===== src/rtl/sfx_regfile_pkg.sv =====
// Shared definitions for the SuperFX general register file write side:
// register index constants, the 16-bit word type and the default reset value.
package sfx_regfile_pkg;

    typedef logic [15:0] word_t;

    localparam logic [3:0] R_LOOPCNT  = 4'd12;
    localparam logic [3:0] R_LOOPADDR = 4'd13;
    localparam logic [3:0] R_ROMADDR  = 4'd14;
    localparam logic [3:0] R_PC       = 4'd15;

    localparam word_t SFX_RESET_VAL = 16'h0000;

    // Decrement with natural wrap (0000 -> FFFF), used by the LOOP counter.
    function automatic word_t word_dec(input word_t v);
        return v - 16'h0001;
    endfunction

    // Increment with natural wrap (FFFF -> 0000), used by the program counter.
    function automatic word_t word_inc(input word_t v);
        return v + 16'h0001;
    endfunction

endpackage


===== src/rtl/sfx_reg16_bytewrite.sv =====
// One 16-bit general register with independent low/high byte-lane write
// enables. Updates on the falling clock edge; asynchronous active-low reset.
module sfx_reg16_bytewrite
    import sfx_regfile_pkg::*;
#(
    parameter word_t RESET_VAL = SFX_RESET_VAL
) (
    input  logic        clk,
    input  logic        reset,
    input  logic        we_l,
    input  logic        we_h,
    input  logic [15:0] d,
    output logic [15:0] q
);

    // Byte-lane storage: each enabled lane takes the matching byte of d.
    always_ff @(negedge clk or negedge reset) begin
        if (!reset) begin
            q <= RESET_VAL;
        end else begin
            if (we_l) begin
                q[7:0] <= d[7:0];
            end
            if (we_h) begin
                q[15:8] <= d[15:8];
            end
        end
    end

endmodule


===== src/rtl/superfx_reg_writeback.sv =====
// SuperFX register-file write-back controller: commits Z-bus results into
// R0-R15 with per-lane control, advances R15, runs LOOP on R12/R13 and raises
// a ROM fetch request on every R14 write.
// Optional feature macro: SFX_LOOP_EN (LOOP decrement/branch). When it is not
// defined, loopen is ignored, loop_zero stays 0 and R12/R13 are plain registers.
module superfx_reg_writeback
    import sfx_regfile_pkg::*;
#(
    parameter logic [15:0] RESET_VAL = SFX_RESET_VAL
) (
    input  logic         clk,
    input  logic         reset,
    input  logic [15:0]  z,
    input  logic [3:0]   zsel,
    input  logic         enable_l,
    input  logic         disable_l,
    input  logic         enable_h,
    input  logic         disable_h,
    input  logic         pcen,
    input  logic         cchld,
    input  logic         loopen,
    input  logic         rom_ack,
    output logic [255:0] regs,
    output logic         rom_req,
    output logic [15:0]  rom_addr,
    output logic         loop_zero,
    output logic         rn15
);

    logic        wr_l_s;
    logic        wr_h_s;
    logic        zwr_s;
    logic        zwr_r12_s;
    logic        zwr_r14_s;
    logic        zwr_r15_s;
    logic        loop_act_s;
    logic        loop_nz_s;
    logic        branch_s;
    word_t       dec_s;
    logic [15:0] we_l_s;
    logic [15:0] we_h_s;
    word_t       d_s [16];
    word_t       q_s [16];
    logic        rom_req_r;
    logic        loop_zero_r;
    logic        rn15_r;

    assign wr_l_s    = enable_l & ~disable_l;
    assign wr_h_s    = enable_h & ~disable_h;
    assign zwr_s     = wr_l_s | wr_h_s;
    assign zwr_r12_s = zwr_s & (zsel == R_LOOPCNT);
    assign zwr_r14_s = zwr_s & (zsel == R_ROMADDR);
    assign zwr_r15_s = zwr_s & (zsel == R_PC);

`ifdef SFX_LOOP_EN
    assign loop_act_s = loopen;
`else
    assign loop_act_s = loopen & 1'b0;
`endif

    // The branch decision always uses the pre-edge R12/R13 values.
    assign dec_s     = word_dec(q_s[R_LOOPCNT]);
    assign loop_nz_s = (dec_s != 16'h0000);
    assign branch_s  = loop_act_s & loop_nz_s & ~zwr_r15_s & ~cchld;

    // Per-register lane enables and next data, with R12/R15 special muxes.
    always_comb begin
        for (int i = 0; i < 16; i++) begin
            we_l_s[i] = wr_l_s & (zsel == 4'(i));
            we_h_s[i] = wr_h_s & (zsel == 4'(i));
            d_s[i]    = z;
        end

        // R12: a Z write owns the register; otherwise LOOP decrements it.
        if (!zwr_r12_s && loop_act_s) begin
            we_l_s[R_LOOPCNT] = 1'b1;
            we_h_s[R_LOOPCNT] = 1'b1;
            d_s[R_LOOPCNT]    = dec_s;
        end else begin
            d_s[R_LOOPCNT]    = z;
        end

        // R15 priority: Z write > cache-load hold > loop branch > pcen.
        if (zwr_r15_s) begin
            d_s[R_PC] = z;
        end else if (cchld) begin
            we_l_s[R_PC] = 1'b0;
            we_h_s[R_PC] = 1'b0;
        end else if (branch_s) begin
            we_l_s[R_PC] = 1'b1;
            we_h_s[R_PC] = 1'b1;
            d_s[R_PC]    = q_s[R_LOOPADDR];
        end else if (pcen) begin
            we_l_s[R_PC] = 1'b1;
            we_h_s[R_PC] = 1'b1;
            d_s[R_PC]    = word_inc(q_s[R_PC]);
        end else begin
            d_s[R_PC]    = z;
        end
    end

    for (genvar g = 0; g < 16; g++) begin : g_reg
        sfx_reg16_bytewrite #(
            .RESET_VAL (RESET_VAL)
        ) u_reg (
            .clk  (clk),
            .reset(reset),
            .we_l (we_l_s[g]),
            .we_h (we_h_s[g]),
            .d    (d_s[g]),
            .q    (q_s[g])
        );
        assign regs[16*g +: 16] = q_s[g];
    end

    // Status flags: ROM request handshake, loop-zero result and R15 load pulse.
    always_ff @(negedge clk or negedge reset) begin
        if (!reset) begin
            rom_req_r   <= 1'b0;
            loop_zero_r <= 1'b0;
            rn15_r      <= 1'b0;
        end else begin
            if (zwr_r14_s) begin
                rom_req_r <= 1'b1;
            end else if (rom_ack) begin
                rom_req_r <= 1'b0;
            end
            if (loop_act_s) begin
                loop_zero_r <= ~loop_nz_s;
            end
            rn15_r <= zwr_r15_s | branch_s;
        end
    end

    assign rom_req   = rom_req_r;
    assign rom_addr  = q_s[R_ROMADDR];
    assign loop_zero = loop_zero_r;
    assign rn15      = rn15_r;

endmodule


===== config.mk =====
export PLATFORM = ihp-sg13g2
export DESIGN_NAME = superfx_reg_writeback
export DESIGN_NICKNAME = d
export VERILOG_FILES = /design/src/rtl/sfx_regfile_pkg.sv /design/src/rtl/sfx_reg16_bytewrite.sv /design/src/rtl/superfx_reg_writeback.sv
export SDC_FILE = /design/constraint.sdc
export NUM_CORES = 1
export LEC_CHECK = 0
export BUFFER_PORTS_ARGS = -buffer_cell sg13g2_buf_2
export CORE_ASPECT_RATIO = 1.25
export CORE_MARGIN = 30
export CORE_UTILIZATION = 49
export DETAILED_ROUTE_END_ITERATION = 16
export PLACE_DENSITY = 0.76
export SYNTH_ARGS = -nofsm -noshare
export SYNTH_HDL_FRONTEND = slang
export SYNTH_HIERARCHICAL = 1
export SYNTH_SLANG_ARGS = --single-unit

===== constraint.sdc =====
create_clock -name clk -period 3.3 [get_ports clk]
set_input_delay 0.495 -clock clk [delete_from_list [all_inputs] [get_ports clk]]
set_output_delay 0.495 -clock clk [all_outputs]
set_load 0.1 [all_outputs]

---- After elaboration in Yosys (flattened, before gate mapping) ----
Cells that the tools add are included.
word-level totals
  input port bits ......................... 30
  register bits after elaboration ......... 258
  logic and storage cells ................. 102
  output and inout port bits .............. 275
operators by class
  reduce and logical (&&, ||, !) cells .... 2
  equality and inequality tests ........... 15
  mux-type cells .......................... 11
  $add $sub $neg .......................... 1
  bitwise logic cells ..................... 39
operators by type and width
  operator                 count
  $mux W16                 3
  $and A1 B1 Y1            36
  $eq A4 B4 Y1 const B     8
  $add A16 B1 Y16 const B  1
  $eq A4 B3 Y1 const B     4
  $eq A4 B2 Y1 const B     2
  $mux W1                  8
  $eq A4 B1 Y1 const B     1
  $logic_not A4 Y1         1
  $not A1 Y1               2
  $reduce_bool A2 Y1       1
  $or A1 B1 Y1             1

---- Longest topological paths before layout ----
Gate-level depths: netlist (run 1).
  depth after elaboration ................. 6
  depth in mapped cells ................... 8
  gate-level depth less buffers ........... 5

---- By module ----
The synthesis (run 1) kept the hierarchy.
by module, submodules not included
  module                 sequential area each (um2)  times used  cells an instance  area an instance (um2)
  sfx_reg16_bytewrite    783.8                       16          35                 1170.3
  superfx_reg_writeback  98.0                        1           142                1518.7

==> results of run 1 <==
report_power, final:
part | switching [W] | internal [W]
clock network | 0.00144 | 0.00225
registers | 0.000247 | 0.00503
logic | 0.00271 | 0.000695
cell usage in the layout (no fill, tap or decap):
cell type,synthesis,routed
or2_1,6,6
nor2b_1,7,7
or3_1,1,1
buf_1,17,81
buf_16,32,41
a21oi_1,1,1
buf_8,1,25
buf_4,2,16
nor3_1,8,8
dfrbpq_1,258,258
nand2_1,8,8
nor2_1,28,28
xor2_1,9,9
nand2b_1,8,8
buf_2,0,326
mux2_1,272,272
xnor2_1,6,6
inv_1,23,264
nor4_1,6,6
nand3_1,4,4
tielo,1,1
nand4_1,4,4
per-layer routing:
layer   global-route usage  vias to the layer above  share of wire
Metal1                   -                     3984              -
Metal2               0.256                     3623           0.54
Metal3               0.145                      169           0.41
Metal4             0.00492                        0          0.044
Metal5                   0                        -              0
cells by family (layout without fill, tap and decap cells):
family,count (synthesis),in the layout,share of synthesized area
AO/OA/AOI/OAI,1,1,0.000448
AND/OR/NAND/NOR,80,80,0.0337
other,1,1,0.000359
multiplexers,272,272,0.244
XOR/XNOR,15,15,0.0108
flip-flops,258,258,0.624
buffers and inverters,75,753,0.0866
sequential cells by signal (all words and copies together) (netlist names):
name and flops:
g.u_reg/q 256, rom_req 1, rn15 1
worst max path at each step:
stage	startpoint	endpoint	slack, ps
after floorplan	disable_l	g_reg[15].u_reg/q[0]$_DFFE_NN0P_	210
after global placement	disable_h	g_reg[15].u_reg/q[0]$_DFFE_NN0P_	-20
after detailed placement	disable_h	g_reg[15].u_reg/q[1]$_DFFE_NN0P_	-3
after CTS	g_reg[15].u_reg/q[4]$_DFFE_NN0P_	regs[244]	260
after global routing	g_reg[15].u_reg/q[4]$_DFFE_NN0P_	regs[244]	210
final	g_reg[15].u_reg/q[4]$_DFFE_NN0P_	regs[244]	290
area by class of cell:
| type | count | area [µm²] |
|---|---|---|
| repair buffers | 439 | 4150 |
| tie cells | 1 | 7.26 |
| clock inverters | 258 | 1400 |
| inverters | 6 | 32.7 |
| flip-flops and latches | 258 | 12600 |
| fillers | 1897 | 15000 |
| multi-input cells | 368 | 5840 |
| clock buffers | 50 | 2070 |
per-stage QoR:
step                      instance area (µm²)  power (W)  cells  TNS [ps]
after detailed placement                22800    0.00907   1089     -10.4
after global placement                  22700    0.00904   1086      -139
after CTS                               26200     0.0124   1380         0
after global routing                    26200     0.0128   1380         0
after floorplan                         20200    0.00824    702         0
final                                   26200     0.0124   1380         0
==> qor.txt, run 1 <==
Worst-skew pair later-pin latency: 340 ps
DP Worst Slack: -3.19 ps
Routed WL: 53100 µm
Grt ovf: 0
Well Taps: 0
CTS tree: done
Post-DP HPWL: 41400 µm
FF-to-FF path depth: 6
CP delay by family, top: flip-flops
CTS sink count: 258
Hold Crit Class: flip-flop to flip-flop
Worst R2R End: g_reg[15].u_reg/q[12]$_DFFE_NN0P_
Count of unique library cells instantiated by Yosys: 21
Actual slew at the worst max-slew pin: 347 ps
CP Max Fanout: 7
Htree depth: 3
Drt initial violations: 510
Syn avg cell area: 28.8 µm²
Crit path capture type: primary output
Placer Congestion: 0.577
FF-to-FF setup slack: 1810 ps
Crit path kind: flip-flop to primary output
Share of layout cells above drive strength 1: 0.296
Cells on Worst Hold Path: 1
# rows: 60
Metal3 wire len: 22000 µm
Slew headroom: 0.862
Core area: 41200 µm²
Root buffer cell: buf_8
Max-fanout violation count: 0
# nets final: 1404
Post-CTS setup buffer count: 0
# setup viols final: 0
Max Root-Sink Buffers: 3
N_diodes: 0
Vias: 7776
Top post-synthesis cells by area: dfrbpq_1 62%, mux2_1 24%, buf_16 7.2%
Slowest stage cell, crit path: dfrbpq_1
Largest net degree at the start of global routing: 9
CP bufs+invs: 1
DRT Pass-1 Iters: 4
Hold Startpoint: g_reg[0].u_reg/q[5]$_DFFE_NN0P_
Final worst slack: 291 ps
Critical Path RT: 2800 ps
Die X: 242 µm
Worst path max stage delay: 260 ps
DR WL Metal4: 2360 µm
Number of hold violations in the final report: 0
Die area: 69500 µm²
Ports: 305
Port Buffers: 302
CTS Hold Bufs: 0
WL Metal2: 28700 µm
Ys Warns: 19
Initial antenna violation count: 0
Fin Hold WS: 314 ps
Max-Cap Viols: 0
Number of global-route vias before repair: 8009
Routed Antenna Nets: 0
Vias/cell: 5.63
Die span in y: 287 µm
# resized after CTS: 0
Clock skew: 8.68 ps
#FFs+latches synth: 258
Synth cell count leaders: 272 x mux2_1, 258 x dfrbpq_1, 32 x buf_16
Crit path arrival time: 2510 ps
Mapped Nets: 732
Final core utilization: 0.636
Reg-to-reg startpoint: g_reg[15].u_reg/q[1]$_DFFE_NN0P_
Crit path depth: 1
GRT Overall Usage: 0.0981
Syn Inst Count: 702
Hold worst-path end: g_reg[0].u_reg/q[5]$_DFFE_NN0P_
Critical path startpoint category: flip-flop
Yosys top cell area share: 0.624
DRC errors left: 0
RSZ-0062 raised after global routing: false
Routed WL per cell: 38.5 µm
Leakage Power: 1160 nW
Final Slew Violations: 0
Max IR drop VDD: 0.00521 V
First-pass GRT wire length: 72900 µm
Cells along the critical path: buf_2
Ys flop type: dfrbpq_1
Count leader, synth: mux2_1
Biggest area consumer among synthesized cells: dfrbpq_1
Layout area overhead: 29.2%
P per Cell Area: 473 nW/µm²
Register area share after synthesis: 0.624
Post-Syn Area: 20200 µm²
CTS Buf Count: 42
Initial Utilization: 0.492
Clock transition at path regs: 30 ps
Status: finished, final reports clean
Note: power is estimated with default switching activity, not from simulation.
==> run 2: changes to the inputs <==
--- a/config.mk
+++ b/config.mk
@@ -5,7 +5,7 @@
 export SDC_FILE = /design/constraint.sdc
 export NUM_CORES = 1
 export LEC_CHECK = 0
-export BUFFER_PORTS_ARGS = -buffer_cell sg13g2_buf_2
+export BUFFER_PORTS_ARGS = -buffer_cell sg13g2_buf_1
 export CORE_ASPECT_RATIO = 1.25
 export CORE_MARGIN = 30
 export CORE_UTILIZATION = 49
==> run 2 against run 1 <==
  * Critical path depth unchanged
  * Global-route usage down 0.17 points
  * Clock skew shrank 1.3 ps
  * Design area is 2.7% lower
  * Flip-flop and latch count unchanged
  * Core utilization is 1.7 points lower
  * Register-to-register slack better by 20 ps
  * Via count shrank 0.72%
  * Clock power hardly changed
  * Die area unchanged
  * Combinational power down 5%
  * Non-clock buffer count shrank 2
  * Largest power group unchanged
==> qor.txt, run 2 (synthesized netlist as in run 1, its figures left out) <==
Clock skew: 7.34 ps
CP Max Fanout: 6
Slowest stage cell, crit path: buf_1
Die X: 242 µm
Register with the most flip-flops: g.u_reg/q
Most frequent cells in the layout: 383 x buf_1, 272 x mux2_1, 264 x inv_1, 258 x dfrbpq_1, 41 x buf_16
Critical Path RT: 2800 ps
Final Slew Violations: 0
Well Taps: 0
First-pass GRT wire length: 72000 µm
Largest net degree at the start of global routing: 9
WL Metal2: 28100 µm
Placer Congestion: 0.577
DR top layer: Metal4
DR WL Metal4: 2070 µm
Core area: 41200 µm²
Port Buffers: 302
RSZ-0062 raised after global routing: false
Grt ovf: 0
# nets final: 1402
Max-fanout violation count: 0
Drt initial violations: 519
P per Cell Area: 480 nW/µm²
Vias/cell: 5.60
# resized after CTS: 0
Post-DP HPWL: 40400 µm
Share of layout cells above drive strength 1: 0.0755
Placed cell area: 22100 µm²
Most common cell after layout, fill and taps aside: buf_1
Routed Antenna Nets: 0
Root buffer cell: buf_8
CTS tree: done
Initial antenna violation count: 0
Max-Cap Viols: 0
Crit path capture type: primary output
Routed WL: 52100 µm
Worst-skew pair later-pin latency: 330 ps
# setup viols final: 0
Cells along the critical path: buf_1
Fin Hold WS: 312 ps
Initial Utilization: 0.492
Htree depth: 3
CTS sink count: 258
CTS Buf Count: 42
Worst path max stage delay: 390 ps
Slew headroom: 0.808
Max Root-Sink Buffers: 3
Ports: 305
DRC errors left: 0
GRT Overall Usage: 0.0965
Final Instance Area: 25400 µm²
CP bufs+invs: 1
Critical path startpoint category: flip-flop
Routed WL per cell: 37.8 µm
Max IR drop VDD: 0.00435 V
CTS Hold Bufs: 0
Leakage Power: 1170 nW
Number of hold violations in the final report: 0
Die area: 69500 µm²
CP delay by family, top: buffers and inverters
DRT Pass-1 Iters: 5
Status: finished, final reports clean
Metal3 wire len: 21900 µm
Actual slew at the worst max-slew pin: 481 ps
Hold Crit Class: flip-flop to flip-flop
Crit path arrival time: 2630 ps
Number of global-route vias before repair: 8023
# rows: 60
Clock transition at path regs: 20 ps
Largest register FFs: 256
Die span in y: 287 µm
Layout area overhead: 25.7%
Total Neg Setup Slack: 0 ps
N_diodes: 0
Crit path kind: flip-flop to primary output
Post-CTS setup buffer count: 0
Vias: 7720
==> run 2: changes by cell type in the layout (fill, tap and decap cells not counted), sizes merged <==
cell,delta
buf,-2
==> run 2: metal layers <==
| layer | GRT usage | up-vias |
|---|---|---|
| Metal2 | 0.248 | 3544 |
| Metal5 | 0 | - |
| Metal1 | - | 3978 |
| Metal4 | 0.00498 | 0 |
| Metal3 | 0.144 | 198 |
==> run 2: path summary, 6_finish.rpt <==
check | slack, ps | cells past startpoint | from | endpoint
max | 170 | 1 | g_reg[15].u_reg/q[5]$_DFFE_NN0P_ | regs[245]
min | 310 | 1 | g_reg[11].u_reg/q[14]$_DFFE_NN0P_ | g_reg[11].u_reg/q[14]$_DFFE_NN0P_
max reg2reg | 1830 | 6 | g_reg[15].u_reg/q[1]$_DFFE_NN0P_ | g_reg[15].u_reg/q[15]$_DFFE_NN0P_
min reg2reg | 310 | 1 | g_reg[11].u_reg/q[14]$_DFFE_NN0P_ | g_reg[11].u_reg/q[14]$_DFFE_NN0P_
max in group asynchronous | 650 | 5 | reset | g_reg[9].u_reg/q[4]$_DFFE_NN0P_
min in group asynchronous | 2230 | 3 | reset | g_reg[10].u_reg/q[15]$_DFFE_NN0P_
==> run 2: where the power goes <==
part	internal, W	total (W)	switching (W)
clock	0.00225	0.00370	0.00145
combinational	0.000544	0.00324	0.00270
sequential	0.00503	0.00527	0.000238
==> run 2: area by class of cell <==
| cell class | instances | area [µm²] |
|---|---|---|
| inverters | 6 | 32.7 |
| tie cells | 1 | 7.26 |
| clock buffers | 50 | 2070 |
| repair buffers | 437 | 3440 |
| fillers | 1975 | 15700 |
| flip-flops and latches | 258 | 12600 |
| multi-input cells | 368 | 5840 |
| clock inverters | 258 | 1400 |
==> run 2: metrics by stage <==
| step | cells | utilization | setup WS, ps | total power, W |
|---|---|---|---|---|
| 3_5_place_dp | 1087 | 0.536 | 21.9 | 0.00890 |
| 6_report | 1378 | 0.618 | 174 | 0.0122 |
| 3_3_place_gp | 1086 | 0.536 | 15.7 | 0.00887 |
| 4_1_cts | 1378 | 0.618 | 150 | 0.0122 |
| 5_1_grt | 1378 | 0.618 | 98.8 | 0.0126 |
| 2_1_floorplan | 702 | - | 213 | 0.00824 |
==> run 3: changes to the inputs <==
==> constraint.sdc (replaced) <==
create_clock -name clk -period 3.5 [get_ports clk]
set_input_delay 0.525 -clock clk [delete_from_list [all_inputs] [get_ports clk]]
set_output_delay 0.525 -clock clk [all_outputs]
set_load 0.1 [all_outputs]
==> run 3 against run 2 <==
  * Clock-buffer cell count is the same
  * Highest routed layer unchanged
  * Via count shrank 1.6%
  * Routed wire length shrank 0.42%
  * Critical path type unchanged
==> qor.txt, run 3 (synthesized netlist as in run 1, its figures left out) <==
CTS tree: done
DRC errors left: 0
# rows: 60
Fillers: 1983
Ports: 305
Critical Path RT: 2970 ps
Slowest stage cell, crit path: buf_1
FF-to-FF setup slack: 2020 ps
Placer Congestion: 0.583
Crit path depth: 1
RSZ-0062 raised after global routing: false
Hold Startpoint: g_reg[7].u_reg/q[15]$_DFFE_NN0P_
Critical path startpoint category: flip-flop
Final Slew Violations: 0
Routed Antenna Nets: 0
CTS Hold Bufs: 0
FF-to-FF path depth: 6
Drt initial violations: 490
Vias/cell: 5.51
Well Taps: 0
Hold worst-path end: g_reg[7].u_reg/q[15]$_DFFE_NN0P_
Root buffer cell: buf_8
CP Max Fanout: 7
Clock transition at path regs: 30 ps
Most frequent cells in the layout: 386 x buf_1, 272 x mux2_1, 264 x inv_1, 258 x dfrbpq_1, 41 x buf_16
Worst path max stage delay: 400 ps
Vias: 7593
Actual slew at the worst max-slew pin: 489 ps
Number of hold violations in the final report: 0
DP Worst Slack: 52.6 ps
DRT Pass-1 Iters: 4
Max-Cap Viols: 0
Largest net degree at the start of global routing: 9
Core area: 41200 µm²
Crit path kind: flip-flop to primary output
Placed cells: 1087
CP delay by family, top: buffers and inverters
Total Neg Setup Slack: 0 ps
Port Buffers: 302
Status: finished, final reports clean
N_diodes: 0
Share of layout cells above drive strength 1: 0.0733
Die span in y: 287 µm
Layout area overhead: 25.4%
# resized after CTS: 0
Post-CTS setup buffer count: 0
Max Root-Sink Buffers: 3
Final worst slack: 225 ps
CTS sink count: 258
Htree depth: 3
CTS Buf Count: 42
Crit path arrival time: 2750 ps
# setup viols final: 0
Largest register FFs: 256
Clock skew: 9.09 ps
Routed WL per cell: 37.6 µm
Die area: 69500 µm²
# nets final: 1402
Worst-skew pair later-pin latency: 330 ps
Reg-to-reg startpoint: g_reg[15].u_reg/q[0]$_DFFE_NN0P_
Initial Utilization: 0.492
Max IR drop VDD: 0.00480 V
Slew headroom: 0.805
Cells on Worst Hold Path: 1
Post-DP HPWL: 41200 µm
Number of global-route vias before repair: 7756
CP bufs+invs: 1
First-pass GRT wire length: 70800 µm
Hold Crit Class: flip-flop to flip-flop
Max-fanout violation count: 0
GRT Overall Usage: 0.0955
Crit path capture type: primary output
Register with the most flip-flops: g.u_reg/q
Leakage Power: 1170 nW
Initial antenna violation count: 0
Routed WL: 51800 µm
Die X: 242 µm
Fin cells: 1378
Cells along the critical path: buf_1
Worst R2R End: g_reg[15].u_reg/q[15]$_DFFE_NN0P_
Most common cell after layout, fill and taps aside: buf_1
P per Cell Area: 452 nW/µm²
Grt ovf: 0
## run 3: cell count changes in the layout (fill, tap and decap cells not counted)
| cell | delta |
|---|---|
| buf_1 | +3 |
| buf_2 | +1 |
| buf_8 | -4 |
## run 3: through the flow
stage | total power (W) | utilization | area (µm²) | hold slack [ps]
floorplan | 0.00777 | - | 20200 | 603
global placement | 0.00836 | 0.535 | 22000 | 306
detailed placement | 0.00839 | 0.535 | 22000 | 307
CTS | 0.0115 | 0.617 | 25400 | 315
global route | 0.0118 | 0.617 | 25400 | 320
finish | 0.0115 | 0.617 | 25400 | 311
## run 3: metal layers
layer | share of wire | wire, µm | GRT usage
Metal2 | 0.55 | 28500 | 0.250
Metal3 | 0.42 | 21600 | 0.141
Metal5 | 0 | 0 | 0
Metal4 | 0.035 | 1820 | 0.00315
## run 3: power breakdown
part           switching, W  internal (W)  total [W]
logic               0.00254      0.000510    0.00305
clock network       0.00133       0.00212    0.00345
registers          0.000225       0.00474    0.00497
## run 3: worst max-delay path by stage
stage,slack (ps),to,start
2_1_floorplan,280,g_reg[15].u_reg/q[0]$_DFFE_NN0P_,disable_l
3_3_place_gp,50,g_reg[15].u_reg/q[11]$_DFFE_NN0P_,zsel[2]
3_5_place_dp,50,g_reg[15].u_reg/q[8]$_DFFE_NN0P_,zsel[2]
4_1_cts,210,regs[240],g_reg[15].u_reg/q[0]$_DFFE_NN0P_
5_1_grt,170,regs[244],g_reg[15].u_reg/q[4]$_DFFE_NN0P_
6_report,220,regs[240],g_reg[15].u_reg/q[0]$_DFFE_NN0P_
## run 3: final cells by class
type	instances	area, µm²	share of cell area
Sequential cell	258	12600	0.498
Inverter	6	32.7	0.00129
Timing Repair Buffer	437	3380	0.133
Tie cell	1	7.26	0.000286
Multi-Input combinational cell	368	5840	0.230
Clock buffer	50	2070	0.0816
Clock inverter	258	1400	0.0553
